**config.mk**
```make
export PLATFORM = asap7
export DESIGN_NAME = mem_store_unit_flat
export DESIGN_NICKNAME = d
export VERILOG_FILES = /design/src/rtl/mem_store_unit_pkg.sv /design/src/rtl/mem_store_unit_if.sv /design/src/rtl/mem_store_unit_st_fmt.sv /design/src/rtl/mem_store_unit.sv /design/src/flat_wrapper.sv
export SDC_FILE = /design/constraint.sdc
export NUM_CORES = 1
export LEC_CHECK = 0
export ABC_AREA = 1
export BUFFER_PORTS_ARGS = -buffer_cell BUFx2_ASAP7_75t_R
export CAP_MARGIN = 10
export CORE_AREA = 1 1 21.4 21.6
export CORNER = TC
export DETAILED_ROUTE_END_ITERATION = 8
export DIE_AREA = 0 0 22.4 22.6
export GPL_ROUTABILITY_DRIVEN = 0
export MAX_ROUTING_LAYER = M5
export PLACE_DENSITY = 0.91
export SLEW_MARGIN = 20
export SYNTH_ARGS = -nofsm -noshare
export SYNTH_HDL_FRONTEND = slang
export SYNTH_SLANG_ARGS = --single-unit
```
**constraint.sdc**
```tcl
# times in ps, capacitances in fF
create_clock -name clk -period 470 [get_ports clk]
set_clock_uncertainty 5 [all_clocks]
set_input_delay 94 -clock clk [delete_from_list [all_inputs] [get_ports clk]]
set_output_delay 94 -clock clk [all_outputs]
set_load 2 [all_outputs]
```
**src/rtl/mem_store_unit_pkg.sv**
```systemverilog
// mem_store_unit_pkg: store op codes, bus width and store-buffer entry layout
package mem_store_unit_pkg;
  localparam int REG_BUS = 64;
  localparam logic [REG_BUS-1:0] ZERO_WORD = '0;
  typedef enum logic [2:0] {
    SZ_B = 3'b001,
    SZ_H = 3'b010,
    SZ_W = 3'b011,
    SZ_D = 3'b111
  } st_op_e;
  typedef struct packed {
    logic [REG_BUS-1:0] addr;
    logic [REG_BUS-1:0] data;
    logic [7:0]         mask;
  } sb_entry_t;
endpackage

```
**src/rtl/mem_store_unit_if.sv**
```systemverilog
// mem_store_unit_if: store request bus (st_*) and doubleword write port (mem_w_*)
// slave = store unit side, master = pipeline/memory side
interface mem_store_unit_if;
  import mem_store_unit_pkg::*;
  logic               st_valid;
  logic               st_ready;
  logic [2:0]         st_op;
  logic [REG_BUS-1:0] st_addr;
  logic [REG_BUS-1:0] st_data;
  logic               mem_w_valid;
  logic               mem_w_ready;
  logic [REG_BUS-1:0] mem_w_addr;
  logic [REG_BUS-1:0] mem_w_data;
  logic [7:0]         mem_w_mask;
  modport slave (
    input  st_valid, st_op, st_addr, st_data, mem_w_ready,
    output st_ready, mem_w_valid, mem_w_addr, mem_w_data, mem_w_mask
  );
  modport master (
    output st_valid, st_op, st_addr, st_data, mem_w_ready,
    input  st_ready, mem_w_valid, mem_w_addr, mem_w_data, mem_w_mask
  );
endinterface

```
**src/rtl/mem_store_unit_st_fmt.sv**
```systemverilog
// mem_store_unit_st_fmt: store legality/alignment check, byte mask and lane shift
// op/addr/data in; legal, aligned, formatted entry {aligned addr, data, mask} out
module mem_store_unit_st_fmt
  import mem_store_unit_pkg::*;
(
  input  logic [2:0]         op,
  input  logic [REG_BUS-1:0] addr,
  input  logic [REG_BUS-1:0] data,
  output logic               legal,
  output logic               aligned,
  output sb_entry_t          entry
);
  logic [2:0]         sh;
  logic [7:0]         base;
  logic [REG_BUS-1:0] size_mask;
  always_comb begin
    sh = addr[2:0];
    legal = op inside {SZ_B, SZ_H, SZ_W, SZ_D};
    base = op == SZ_B ? 8'h01 : op == SZ_H ? 8'h03 : op == SZ_W ? 8'h0f : 8'hff;
    size_mask = op == SZ_B ? 64'hff : op == SZ_H ? 64'hffff : op == SZ_W ? 64'hffff_ffff : ~ZERO_WORD;
    aligned = op == SZ_B || (op == SZ_H && !addr[0]) || (op == SZ_W && addr[1:0] == 2'b00) || (op == SZ_D && sh == 3'b000);
    entry.addr = {addr[REG_BUS-1:3], 3'b000};
    entry.data = (data & size_mask) << {sh, 3'b000};
    entry.mask = base << sh;
  end
endmodule

```
**src/rtl/mem_store_unit.sv**
```systemverilog
// mem_store_unit: store buffer FIFO that formats stores and drains them to a 64-bit write port
// clk, rst (async active-low); bus: st_* request and mem_w_* write handshakes;
// misalign/op_err: one-cycle drop pulses; sb_empty/sb_count: buffer occupancy
module mem_store_unit
  import mem_store_unit_pkg::*;
#(
  parameter int DEPTH = 2,
  parameter int CNT_W = 2
) (
  input  logic             clk,
  input  logic             rst,
  mem_store_unit_if.slave  bus,
  output logic             misalign,
  output logic             op_err,
  output logic             sb_empty,
  output logic [CNT_W-1:0] sb_count
);
  localparam int PW = DEPTH > 1 ? $clog2(DEPTH) : 1;
  sb_entry_t        sb_q [DEPTH];
  sb_entry_t        fmt;
  logic [CNT_W-1:0] count;
  logic [PW-1:0]    wp, rp;
  logic             legal, aligned, hs, push, pop;
  mem_store_unit_st_fmt u_fmt (
    .op      (bus.st_op),
    .addr    (bus.st_addr),
    .data    (bus.st_data),
    .legal   (legal),
    .aligned (aligned),
    .entry   (fmt)
  );
  // Ready depends only on registered count, so a same-cycle pop never frees a slot early
  assign bus.st_ready = count < CNT_W'(DEPTH);
  assign hs = bus.st_valid && bus.st_ready;
  assign push = hs && legal && aligned;
  assign pop = bus.mem_w_valid && bus.mem_w_ready;
  assign bus.mem_w_valid = count != '0;
  assign {bus.mem_w_addr, bus.mem_w_data, bus.mem_w_mask} = sb_q[rp];
  assign sb_empty = count == '0;
  assign sb_count = count;
  always_ff @(posedge clk or negedge rst)
    if (!rst) begin
      count <= '0;
      wp <= '0;
      rp <= '0;
      misalign <= 1'b0;
      op_err <= 1'b0;
      for (int i = 0; i < DEPTH; i++) sb_q[i] <= '0;
    end else begin
      count <= count + CNT_W'(push) - CNT_W'(pop);
      if (push) begin
        sb_q[wp] <= fmt;
        wp <= wp + 1'b1;
      end
      rp <= pop ? rp + 1'b1 : rp;
      misalign <= hs && legal && !aligned;
      op_err <= hs && !legal;
    end
endmodule

```
**src/flat_wrapper.sv**
```systemverilog
// flat-port wrapper written by rule: the top's interface ports become plain ports
module mem_store_unit_flat import mem_store_unit_pkg::*;
#(
  parameter int DEPTH = 2,
  parameter int CNT_W = 2
)
  (clk, rst, misalign, op_err, sb_empty, sb_count, bus_st_valid, bus_st_op, bus_st_addr, bus_st_data, bus_mem_w_ready, bus_st_ready, bus_mem_w_valid, bus_mem_w_addr, bus_mem_w_data, bus_mem_w_mask);
  mem_store_unit_if bus_i ();
  input  logic clk;
  input  logic rst;
  output logic misalign;
  output logic op_err;
  output logic sb_empty;
  output logic [CNT_W-1:0] sb_count;
  input wire logic [$bits(bus_i.st_valid)-1:0] bus_st_valid;
  input wire logic [$bits(bus_i.st_op)-1:0] bus_st_op;
  input wire logic [$bits(bus_i.st_addr)-1:0] bus_st_addr;
  input wire logic [$bits(bus_i.st_data)-1:0] bus_st_data;
  input wire logic [$bits(bus_i.mem_w_ready)-1:0] bus_mem_w_ready;
  output wire logic [$bits(bus_i.st_ready)-1:0] bus_st_ready;
  output wire logic [$bits(bus_i.mem_w_valid)-1:0] bus_mem_w_valid;
  output wire logic [$bits(bus_i.mem_w_addr)-1:0] bus_mem_w_addr;
  output wire logic [$bits(bus_i.mem_w_data)-1:0] bus_mem_w_data;
  output wire logic [$bits(bus_i.mem_w_mask)-1:0] bus_mem_w_mask;
  assign bus_i.st_valid = bus_st_valid;
  assign bus_i.st_op = bus_st_op;
  assign bus_i.st_addr = bus_st_addr;
  assign bus_i.st_data = bus_st_data;
  assign bus_i.mem_w_ready = bus_mem_w_ready;
  assign bus_st_ready = bus_i.st_ready;
  assign bus_mem_w_valid = bus_i.mem_w_valid;
  assign bus_mem_w_addr = bus_i.mem_w_addr;
  assign bus_mem_w_data = bus_i.mem_w_data;
  assign bus_mem_w_mask = bus_i.mem_w_mask;
  mem_store_unit #(.DEPTH(DEPTH), .CNT_W(CNT_W)) u_core (.clk(clk), .rst(rst), .bus(bus_i), .misalign(misalign), .op_err(op_err), .sb_empty(sb_empty), .sb_count(sb_count));
endmodule
```
==> results of run 1 <==
[logic make-up after synthesis]
logic type	share of synthesized area
buffers and inverters	0.06659
flip-flops	0.4320
other	0.0003665
AND/OR/NAND/NOR	0.2059
XOR/XNOR	0.002016
AO/OA/AOI/OAI	0.2931
[per-layer routing]
| metal | share of wire | wire (um) | GRT usage | vias to the layer above |
|---|---|---|---|---|
| M6 | 0 | 0 | - | 0 |
| M2 | 0.31 | 1704 | 0.2906 | 9407 |
| M7 | 0 | 0 | - | - |
| M3 | 0.50 | 2746 | 0.2611 | 1309 |
| M5 | 0.035 | 192 | 0.03080 | 0 |
| M1 | - | - | - | 6299 |
| M4 | 0.15 | 805 | 0.04691 | 175 |
[flip-flops by register name, summed over array words and instances, names as in the netlist]
signal and flops:
u_core.op_err 1, u_core.misalign 1, u_core.wp 1, u_core.sb_count 2, u_core.sb_q 266, u_core.rp 1
[final timing paths]
kind                                       to  slack, ps  cells past startpoint
max                        bus_mem_w_data[26]          9                      4
min                             u_core.op_err         14                      2
max reg2reg                  u_core.sb_q[217]         72                      7
min reg2reg                  u_core.sb_q[236]         50                      1
max in group asynchronous     u_core.sb_q[10]        268                      3
min in group asynchronous    u_core.sb_q[169]         15                      2
[per-stage QoR]
stage               setup WS, ps  total power, mW  std cells  hold WS [ps]
floorplan                  103.8            2.710       1990         48.55
global placement           56.82            3.186       2320         49.67
detailed placement         50.27            3.224       2320         50.26
CTS                        16.28            3.808       2379         7.519
global route              -1.485            3.987       2384         5.910
finish                     8.574            3.847       2384         14.14
[final cells by class]
| cell class | count | area (um^2) | area share |
|---|---|---|---|
| clock buffers | 55 | 8.529 | 0.03032 |
| clock inverters | 4 | 0.3499 | 0.001244 |
| inverters | 122 | 5.438 | 0.01933 |
| multi-input cells | 1187 | 120.3 | 0.4278 |
| flip-flops and latches | 272 | 103.1 | 0.3665 |
| well taps | 152 | 4.432 | 0.01576 |
| tie cells | 275 | 12.03 | 0.04276 |
| repair buffers | 317 | 27.09 | 0.09629 |
[synthesized netlist by cell type (8+ instances only)]
cell type,count,share of area
AND4x1,9,0.0038
DFFASRHQNx1,272,0.43
AO21x1,116,0.043
NOR2x1,116,0.043
AND3x1,18,0.0066
BUFx2,97,0.030
OAI21x1,312,0.15
BUFx3,29,0.011
BUFx4f,8,0.0039
NAND2x1,287,0.11
INVx1,121,0.022
OR3x1,8,0.0029
AOI21x1,199,0.097
AND2x2,112,0.041
[cell usage in the layout, fill, tap and decap left out, drive strengths merged]
master | netlist | routed
TIELO | 1 | 3
NAND2 | 289 | 289
INV | 122 | 126
NOR2 | 116 | 116
AND3 | 18 | 18
TIEHI | 1 | 272
NOR3 | 3 | 3
AND4 | 9 | 9
XOR2 | 3 | 3
OA21 | 2 | 2
BUF | 134 | 372
OR3 | 8 | 8
DFFASRHQN | 272 | 272
AO21 | 116 | 116
AND2 | 112 | 112
OAI21 | 312 | 312
AOI21 | 199 | 199
[power by group through the flow]
stage / logic, mW / clock network (mW) / registers [mW]
final: 1.83 / 0.591 / 1.43
after global routing: 1.92 / 0.618 / 1.45
after CTS: 1.79 / 0.593 / 1.42
after detailed placement: 1.79 / 0 / 1.44
after global placement: 1.76 / 0 / 1.43
after floorplan: 1.30 / 0 / 1.41
[timing repair]
| item | CTS | global route |
|---|---|---|
| setup buffers | 0 | 0 |
| endpoints found under the hold margin | 0 | 10 |
| hold buffers | 0 | 1 |
| gates resized for setup | 0 | 13 |
| endpoints found under the setup margin | 0 | 75 |
[worst max-delay path, stage by stage (launching register included)]
cell	delay (ps)
DFFASRHQNx1	71
BUFx24	40
BUFx24	38
AO21x1	43
BUFx2	24
==> metrics.md, run 1 <==
| Metric | Value |
|---|---|
| CP Max Fanout | `62` |
| Port Buf Inserts | `274` |
| Clock tree buffer depth | `3` |
| Starting Density | `0.5713` |
| DR pass1 iterations | `4` |
| Number of DRC markers in iteration 0 | `442` |
| Antenna diode count | `0` |
| Die X | `about 22 um` |
| Fillers | `roughly 2000` |
| Placed instance area | `around 270 um^2` |
| Crit path DAT | `roughly 360 ps` |
| Combinational power share | `0.475` |
| Post-route cell area | `~280 um^2` |
| Final period util | `0.9818` |
| Max Cap Viol | `0` |
| Crit end category | `output pin` |
| Setup crit start | `u_core.rp` |
| Syn avg cell area | `~0.14 um^2` |
| Prevailing post-synth register cell | `DFFASRHQNx1` |
| Critical R2R Launch | `u_core.sb_count[1]` |
| Worst slew margin | `0.2205` |
| Gr usage total | `0.1672` |
| Total leakage power | `approximately 190 nW` |
| Fmax | `2167 MHz` |
| #FFs+latches synth | `about 270` |
| Final Hold Fails | `0` |
| Worst skew pair latency | `about 96 ps` |
| Status | `finished, final reports clean` |
| Final Setup Violations | `0` |
| Sw frac | `0.3960` |
| Total number of vias | `about 17000` |
| DRT antenna net count | `0` |
| Final wirelength | `5447 um` |
| CTS root buf | `BUFx4` |
| TritonCTS clock tree | `done` |
| VDD IR max | `between 6 and 7 mV` |
| First-pass GRT wire length | `8471 um` |
| Die height | `between 20 and 25 um` |
| Switching Power | `between 1.5 and 2 mW` |
| CP Class | `reg2out` |
| Num CTS Buffers | `35` |
| Setup TNS | `0 ps` |
| Row Count | `76` |
| YS warnings | `1` |
| Pint | `about 2.3 mW` |
| Clock power share | `0.153` |
| Clk sinks | `approximately 270` |
| Least-Margin Pin Slew | `roughly 250 ps` |
| CP required | `roughly 370 ps` |
| Post-route minimum period | `461.4 ps` |
| Total die area | `506.2 um^2` |
| Vias per inst | `7.211` |
| DRC Markers | `0` |
| Post-synthesis sequential area ratio | `0.4320` |
| Hold crit path type | `in2reg` |
| Post-Syn Area | `around 240 um^2` |
| Flop pwr share | `0.372` |
| Cells after Synth | `about 1700` |
| Number of global-route vias before repair | `approximately 16000` |
| Ys async rst share | `1.000` |
| # H-tree levels | `2` |
| Worst setup SP type | `flip-flop` |
| I/O pin cnt | `278` |
| Largest net degree at the start of global routing | `roughly 190` |
| HP Start | `bus_st_valid` |
| Average wire per standard cell | `around 2.3 um` |
| Final core utilization | `0.6734` |
| GRT overflow | `0` |
| Placeable core area | `roughly 420 um^2` |
| Clock transition at path regs | `15 ps` |
| # nets final | `between 2000 and 2500` |
| Fin. max-slew vios | `0` |
| Syn-to-layout area delta | `17.87%` |
| PD cells | `13680 mW/mm^2` |
| HPWL after DPL | `between 4000 and 5000 um` |
| Share of cells above drive strength 1 | `0.2303` |
| Synth cell types | `22` |
No activity file was read; power rests on OpenSTA's default activity.
==> run 2: changes to the inputs <==
Settings changed: CAP_MARGIN 10 to default, CORE_AREA 1 1 21.4 21.6 to 1.2 1.2 21.6 21.8, DIE_AREA 0 0 22.4 22.6 to 0 0 22.8 23.
==> run 2 against run 1 <==
  * Highest routed layer unchanged
  * Utilization rose by 0.67 points
  * Via count increased by 1.5%
  * Critical endpoint is now bus_mem_w_addr[8]
  * Sequential power about the same
==> metrics.md, run 2 (synthesized netlist as in run 1, its figures left out) <==
| Metric | Value |
|---|---|
| RSZ-0062 raised after global routing | `false` |
| Placed instance area | `271.1 um^2 (+0.38%)` |
| Clock tree buffer depth | `3 (unchanged)` |
| Slowest CP cell | `DFFASRHQNx1` |
| Critical R2R Launch | `u_core.sb_count[1]` |
| Fin. max-slew vios | `0 (unchanged)` |
| Vias per inst | `7.287 (+1.1%)` |
| Total leakage power | `184.8 nW (-1.2%)` |
| Placeable core area | `412.3 um^2 (-1.3%)` |
| Crit end category | `output pin` |
| WL M3 | `2749 um (+0.11%)` |
| Die X | `22.80 um (+1.8%)` |
| Number of global-route vias before repair | `15862 (-1.5%)` |
| Final wirelength | `5590 um (+2.6%)` |
| Critical path's largest stage delay | `86 ps (+15 ps)` |
| Critical path destination | `bus_mem_w_addr[8]` |
| Share of cells above drive strength 1 | `0.2290 (-0.001334)` |
| PD cells | `13630 mW/mm^2 (-0.37%)` |
| Setup TNS | `0 ps (unchanged)` |
| Crit-path cells | `BUFx3 -> BUFx6f -> AND2x2 -> AOI21x1 -> BUFx2` |
| Starting Density | `0.5790 (+0.007617)` |
| CP Class | `reg2out` |
| Worst setup SP type | `flip-flop` |
| Hold crit path type | `in2reg` |
| M4 routed WL | `830 um (+3.1%)` |
| Fillers | `1912 (-5.6%)` |
| GRT overflow | `0 (unchanged)` |
| Setup crit start | `u_core.rp` |
| Row Count | `75 (-1.3%)` |
| HPWL after DPL | `4242 um (+5.9%)` |
| Clk sinks | `272 (unchanged)` |
| DRC Markers | `0 (unchanged)` |
| DRT antenna net count | `0 (unchanged)` |
| Commonest non-fill, non-tap cell in the layout | `OAI21x1` |
| Wl on M2 | `1822 um (+6.9%)` |
| First-pass GRT wire length | `8717 um (+2.9%)` |
| Die height | `23 um (+1.8%)` |
| Worst slew margin | `0.1778 (-0.04271)` |
| Most frequent cells in the layout | `OAI21x1, NAND2x1, BUFx2, DFFASRHQNx1, TIEHIx1` |
| Worst skew pair latency | `99 ps (+3 ps)` |
| Largest register FFs | `266 (unchanged)` |
| VDD IR max | `5.479 mV (-14%)` |
| CP required | `371 ps (about the same)` |
| Final period util | `0.9715 (-0.01028)` |
| Final Hold Fails | `0 (unchanged)` |
| CP Max Fanout | `55 (-11%)` |
| Max Cap Viol | `0 (unchanged)` |
| Post-route minimum period | `456.6 ps (-4.832 ps)` |
| DR pass1 iterations | `4 (unchanged)` |
| Antenna diode count | `0 (unchanged)` |
| Worst reg2reg endpoint | `u_core.sb_q[199]` |
| Status | `finished, final reports clean` |
| Least-Margin Pin Slew | `263.1 ps (+13.67 ps)` |
| # nets final | `2357 (+0.51%)` |
| Total die area | `524.4 um^2 (+3.6%)` |
| CTS root buf | `BUFx4` |
| Gr usage total | `0.1660 (-0.001171)` |
| Num CTS Buffers | `34 (-2.9%)` |
| Post-route cell area | `280.4 um^2 (-0.33%)` |
| Crit path DAT | `358 ps (-5 ps)` |
| R2r setup slk | `118 ps (+46 ps)` |
| Port Buf Inserts | `274 (unchanged)` |
| Final Setup Violations | `0 (unchanged)` |
| # H-tree levels | `2 (unchanged)` |
| Number of DRC markers in iteration 0 | `554 (+25%)` |
| Post_cts resized | `0 (unchanged)` |
| Clock transition at path regs | `15 ps (about the same)` |
| Total number of vias | `17452 (+1.5%)` |
| TritonCTS clock tree | `done` |
| I/O pin cnt | `278 (unchanged)` |
| Largest net degree at the start of global routing | `94 (-49%)` |
| Average wire per standard cell | `2.334 um (+2.2%)` |
| Syn-to-layout area delta | `17.48%` |
| Worst r2r path cells | `6 (-1)` |
| Reg with most FFs | `u_core.sb_q` |
| Fmax | `2190 MHz (+1.1%)` |
run 2: cell types whose count changed in the layout (fill, tap and decap cells not counted), sizes merged:
| cell | change |
|---|---|
| INV | -2 |
| BUF | +15 |
run 2: metrics by stage:
stage / std cells / utilization / power [mW] / worst slack, ps / hold slack, ps
finish: 2395 / 0.6801 / 3.821 / 13.41 / 9.211
global route: 2395 / 0.6801 / 3.962 / 2.365 / 2.047
CTS: 2395 / 0.6801 / 3.837 / 21.40 / 5.203
detailed placement: 2333 / 0.6576 / 3.237 / 45.90 / 50.31
global placement: 2333 / 0.6576 / 3.200 / 52.31 / 49.66
floorplan: 1990 / - / 2.710 / 103.8 / 48.55
run 2: repair_timing:
action | in CTS | in global routing
setup buffers | 2 | 0
setup endpoints to repair | 78 | 0
hold buffers | 1 | 0
hold endpoints to repair | 1 | 0
run 2: routing by layer:
layer  up-vias  GRT usage  share of wire
M7           -          -              0
M6           0          -              0
M5           0    0.02879          0.034
M4         181    0.04867           0.15
M3        1468     0.2539           0.49
M2        9479     0.2944           0.33
M1        6324          -              -
run 2: worst min path at each step:
| stage | startpoint | end | slack (ps) | cells after the start |
|---|---|---|---|---|
| 3_3_place_gp | u_core.sb_q[246] | u_core.sb_q[246] | 50 | 1 |
| 3_5_place_dp | u_core.sb_q[136] | u_core.sb_q[136] | 50 | 1 |
| 5_1_grt | bus_st_valid | u_core.op_err | 2 | 2 |
| 2_1_floorplan | u_core.sb_q[136] | u_core.sb_q[136] | 49 | 1 |
| 6_report | bus_st_valid | u_core.op_err | 9 | 2 |
| 4_1_cts | bus_st_valid | u_core.op_err | 5 | 2 |
run 2: final cells by class:
cell class | count | area (um^2) | share of cell area
Clock buffer | 57 | 8.835 | 0.03151
Clock inverter | 2 | 0.1895 | 0.0006760
Inverter | 122 | 5.438 | 0.01940
Multi-Input combinational cell | 1187 | 119.6 | 0.4265
Sequential cell | 272 | 103.1 | 0.3677
Tap cell | 150 | 4.374 | 0.01560
Tie cell | 275 | 12.03 | 0.04290
Timing Repair Buffer | 330 | 26.83 | 0.09568
run 2: where the power goes:
part	switching, mW	total, mW	internal, mW
clock	0.249	0.605	0.356
sequential	0.255	1.42	1.17
combinational	1.00	1.79	0.788
total	1.51	3.82	2.31
run 2: critical path, delay by kind of cell, from the launching register on:
kind | cells | cell delay [ps]
AO/OA/AOI/OAI | 1 | 14
flip-flops | 1 | 86
AND/OR/NAND/NOR | 1 | 43
buffers and inverters | 3 | 89
==> run 3: changes to the inputs <==
Settings changed: BUFFER_PORTS_ARGS -buffer_cell BUFx2_ASAP7_75t_R to default, CORE_AREA 1.2 1.2 21.6 21.8 to 1.2 1.2 20.7 20.9, DIE_AREA 0 0 22.8 23 to 0 0 21.9 22.1, DONT_BUFFER_PORTS from default to 1, HOLD_SLACK_MARGIN from default to 10.0.
==> run 3 against run 2 <==
  * Critical path depth shrank 2
  * Critical path type unchanged
  * Final cell count shrank 4.3%
  * Die area shrank 7.7%
  * Non-clock buffer count shrank 89
==> metrics.md, run 3 (synthesized netlist as in run 1, its figures left out) <==
| Metric | Value |
|---|---|
| Status | `finished, final reports clean` |
| CP required | `371 ps (about the same)` |
| Switching Power | `1.460 mW (-3.2%)` |
| Total die area | `484.0 um^2 (-7.7%)` |
| Flop pwr share | `0.405 (+0.032)` |
| Average wire per standard cell | `2.607 um (+12%)` |
| CTS root buf | `BUFx4` |
| TritonCTS clock tree | `done` |
| First-pass GRT wire length | `8926 um (+2.4%)` |
| HPWL after DPL | `3875 um (-8.6%)` |
| Hold crit path type | `in2reg` |
| Post-route minimum period | `457.5 ps (+0.9328 ps)` |
| Most frequent cells in the layout | `OAI21x1, NAND2x1, DFFASRHQNx1, TIEHIx1, BUFx2` |
| Hold Path Depth | `3 (+1)` |
| Clk sinks | `272 (unchanged)` |
| Fillers | `1548 (-19%)` |
| VDD IR max | `4.926 mV (-10%)` |
| RSZ-0062 raised after global routing | `false` |
| Final Setup Violations | `0 (unchanged)` |
| Die height | `22.10 um (-3.9%)` |
| CP Max Fanout | `53 (-3.6%)` |
| Row Count | `72 (-4.0%)` |
| Die X | `21.90 um (-3.9%)` |
| Total leakage power | `181.3 nW (-1.9%)` |
| Share of cells above drive strength 1 | `0.1941 (-0.03482)` |
| Clock power share | `0.161 (+0.003)` |
| Worst r2r path cells | `8 (+2)` |
| Vias per inst | `7.638 (+4.8%)` |
| DR pass1 iterations | `4 (unchanged)` |
| Commonest non-fill, non-tap cell in the layout | `OAI21x1` |
| Worst setup SP type | `flip-flop` |
| DRC Markers | `0 (unchanged)` |
| Final wirelength | `5975 um (+6.9%)` |
| I/O pin cnt | `278 (unchanged)` |
| Final Hold Fails | `0 (unchanged)` |
| Placeable core area | `377.9 um^2 (-8.3%)` |
| # nets final | `2265 (-3.9%)` |
| Antenna diode count | `0 (unchanged)` |
| Least-Margin Pin Slew | `270.3 ps (+7.220 ps)` |
| Crit path max-delay family | `flip-flops` |
| Combinational power share | `0.434 (-0.035)` |
| GRT overflow | `0 (unchanged)` |
| PD cells | `12950 mW/mm^2 (-5.0%)` |
| Worst path buffer plus inverter count | `1 (-2)` |
| # H-tree levels | `1 (-1)` |
| CP Class | `reg2out` |
| Largest register FFs | `266 (unchanged)` |
| Total number of vias | `17506 (+0.31%)` |
| Gr usage total | `0.1875 (+0.02148)` |
| Number of global-route vias before repair | `15663 (-1.3%)` |
| DRT antenna net count | `0 (unchanged)` |
| Crit-path cells | `BUFx3 -> AND2x2 -> AOI21x1` |
| Number of DRC markers in iteration 0 | `551 (-0.54%)` |
| Critical path's largest stage delay | `81 ps (-6 ps)` |
| Crit path DAT | `359 ps (about the same)` |
| Worst slew margin | `0.1552 (-0.02256)` |
| Num CTS Buffers | `31 (-8.8%)` |
| Crit end category | `output pin` |
| Final period util | `0.9735 (+0.001985)` |
| Fin. max-slew vios | `0 (unchanged)` |
| Final Total Pwr | `3.536 mW (-7.4%)` |
| Setup TNS | `0 ps (unchanged)` |
| Pint | `2.077 mW (-10%)` |
| Fmax | `2186 MHz (-0.20%)` |
| Worst skew pair latency | `106 ps (+7 ps)` |
| Sw frac | `0.4127 (+0.01812)` |
| Reg with most FFs | `u_core.sb_q` |
| Syn-to-layout area delta | `14.46%` |
| Largest net degree at the start of global routing | `273 (+190%)` |
| Critical path depth in cells | `3 (-2)` |
| Port Buf Inserts | `0 (-100%)` |
| Starting Density | `0.6316 (+0.05260)` |
| Clock tree buffer depth | `3 (unchanged)` |
| Slowest CP cell | `DFFASRHQNx1` |
| Max Cap Viol | `0 (unchanged)` |
| Clock transition at path regs | `17 ps (+2 ps)` |
==> run 3: layout make-up <==
| class | instances | area, um^2 | share of cell area |
|---|---|---|---|
| repair buffers | 241 | 20.59 | 0.07536 |
| flip-flops and latches | 272 | 103.1 | 0.3774 |
| multi-input cells | 1187 | 119.6 | 0.4377 |
| inverters | 122 | 5.438 | 0.01991 |
| clock inverters | 1 | 0.07290 | 0.0002669 |
| clock buffers | 50 | 8.165 | 0.02989 |
| tie cells | 275 | 12.03 | 0.04403 |
| well taps | 144 | 4.199 | 0.01537 |
==> run 3: what timing repair did <==
item	4_1_cts	5_1_grt
setup buffers	0	1
endpoints found under the hold margin	466	29
hold buffers	201	4
endpoints found under the setup margin	0	43
==> run 3: worst paths after layout <==
| path | from | to | slack [ps] |
|---|---|---|---|
| max in group asynchronous | rst | u_core.sb_q[48] | 291 |
| min reg2reg | u_core.sb_q[151] | u_core.sb_q[151] | 49 |
| min | bus_st_valid | u_core.op_err | 17 |
| max | u_core.rp | bus_mem_w_addr[25] | 12 |
| max reg2reg | u_core.sb_count[1] | u_core.sb_q[249] | 66 |
| min in group asynchronous | rst | u_core.sb_q[113] | 31 |
==> run 3: per-stage QoR <==
stage | std cells | worst slack [ps] | area, um^2 | hold WS, ps | utilization
after floorplan | 1990 | 103.8 | 250.6 | 48.55 | -
after global routing | 2292 | 1.631 | 273.2 | 10.39 | 0.7229
after detailed placement | 2031 | 80.55 | 248.0 | 50.27 | 0.6563
final | 2292 | 12.47 | 273.2 | 17.16 | 0.7229
after CTS | 2283 | 8.271 | 271.0 | 10.45 | 0.7171
after global placement | 2031 | 84.14 | 248.0 | 49.68 | 0.6563
==> run 3: worst register-to-register path, stage by stage, from the launching register on <==
cell,delay (ps)
DFFASRHQNx1,89
NAND2x1,23
AO21x1,36
NOR3x1,37
BUFx10,40
BUFx24,56
NAND2x1,72
BUFx2,27
OAI21x1,12
==> run 3: power groups by stage <==
stage	combinational, mW	clock [mW]	sequential, mW
floorplan	1.30	0	1.41
global placement	1.44	0	1.43
detailed placement	1.46	0	1.44
CTS	1.51	0.567	1.42
global route	1.61	0.593	1.45
finish	1.53	0.570	1.43
==> run 3: metal layers <==
metal  vias up  global-route usage  wire length [um]
M6           0                   -                 0
M3        1708              0.3026              3036
M7           -                   -                 0
M5           0             0.02376               174
M1        6135                   -                 -
M4         208             0.06537              1073
M2        9455              0.3122              1690
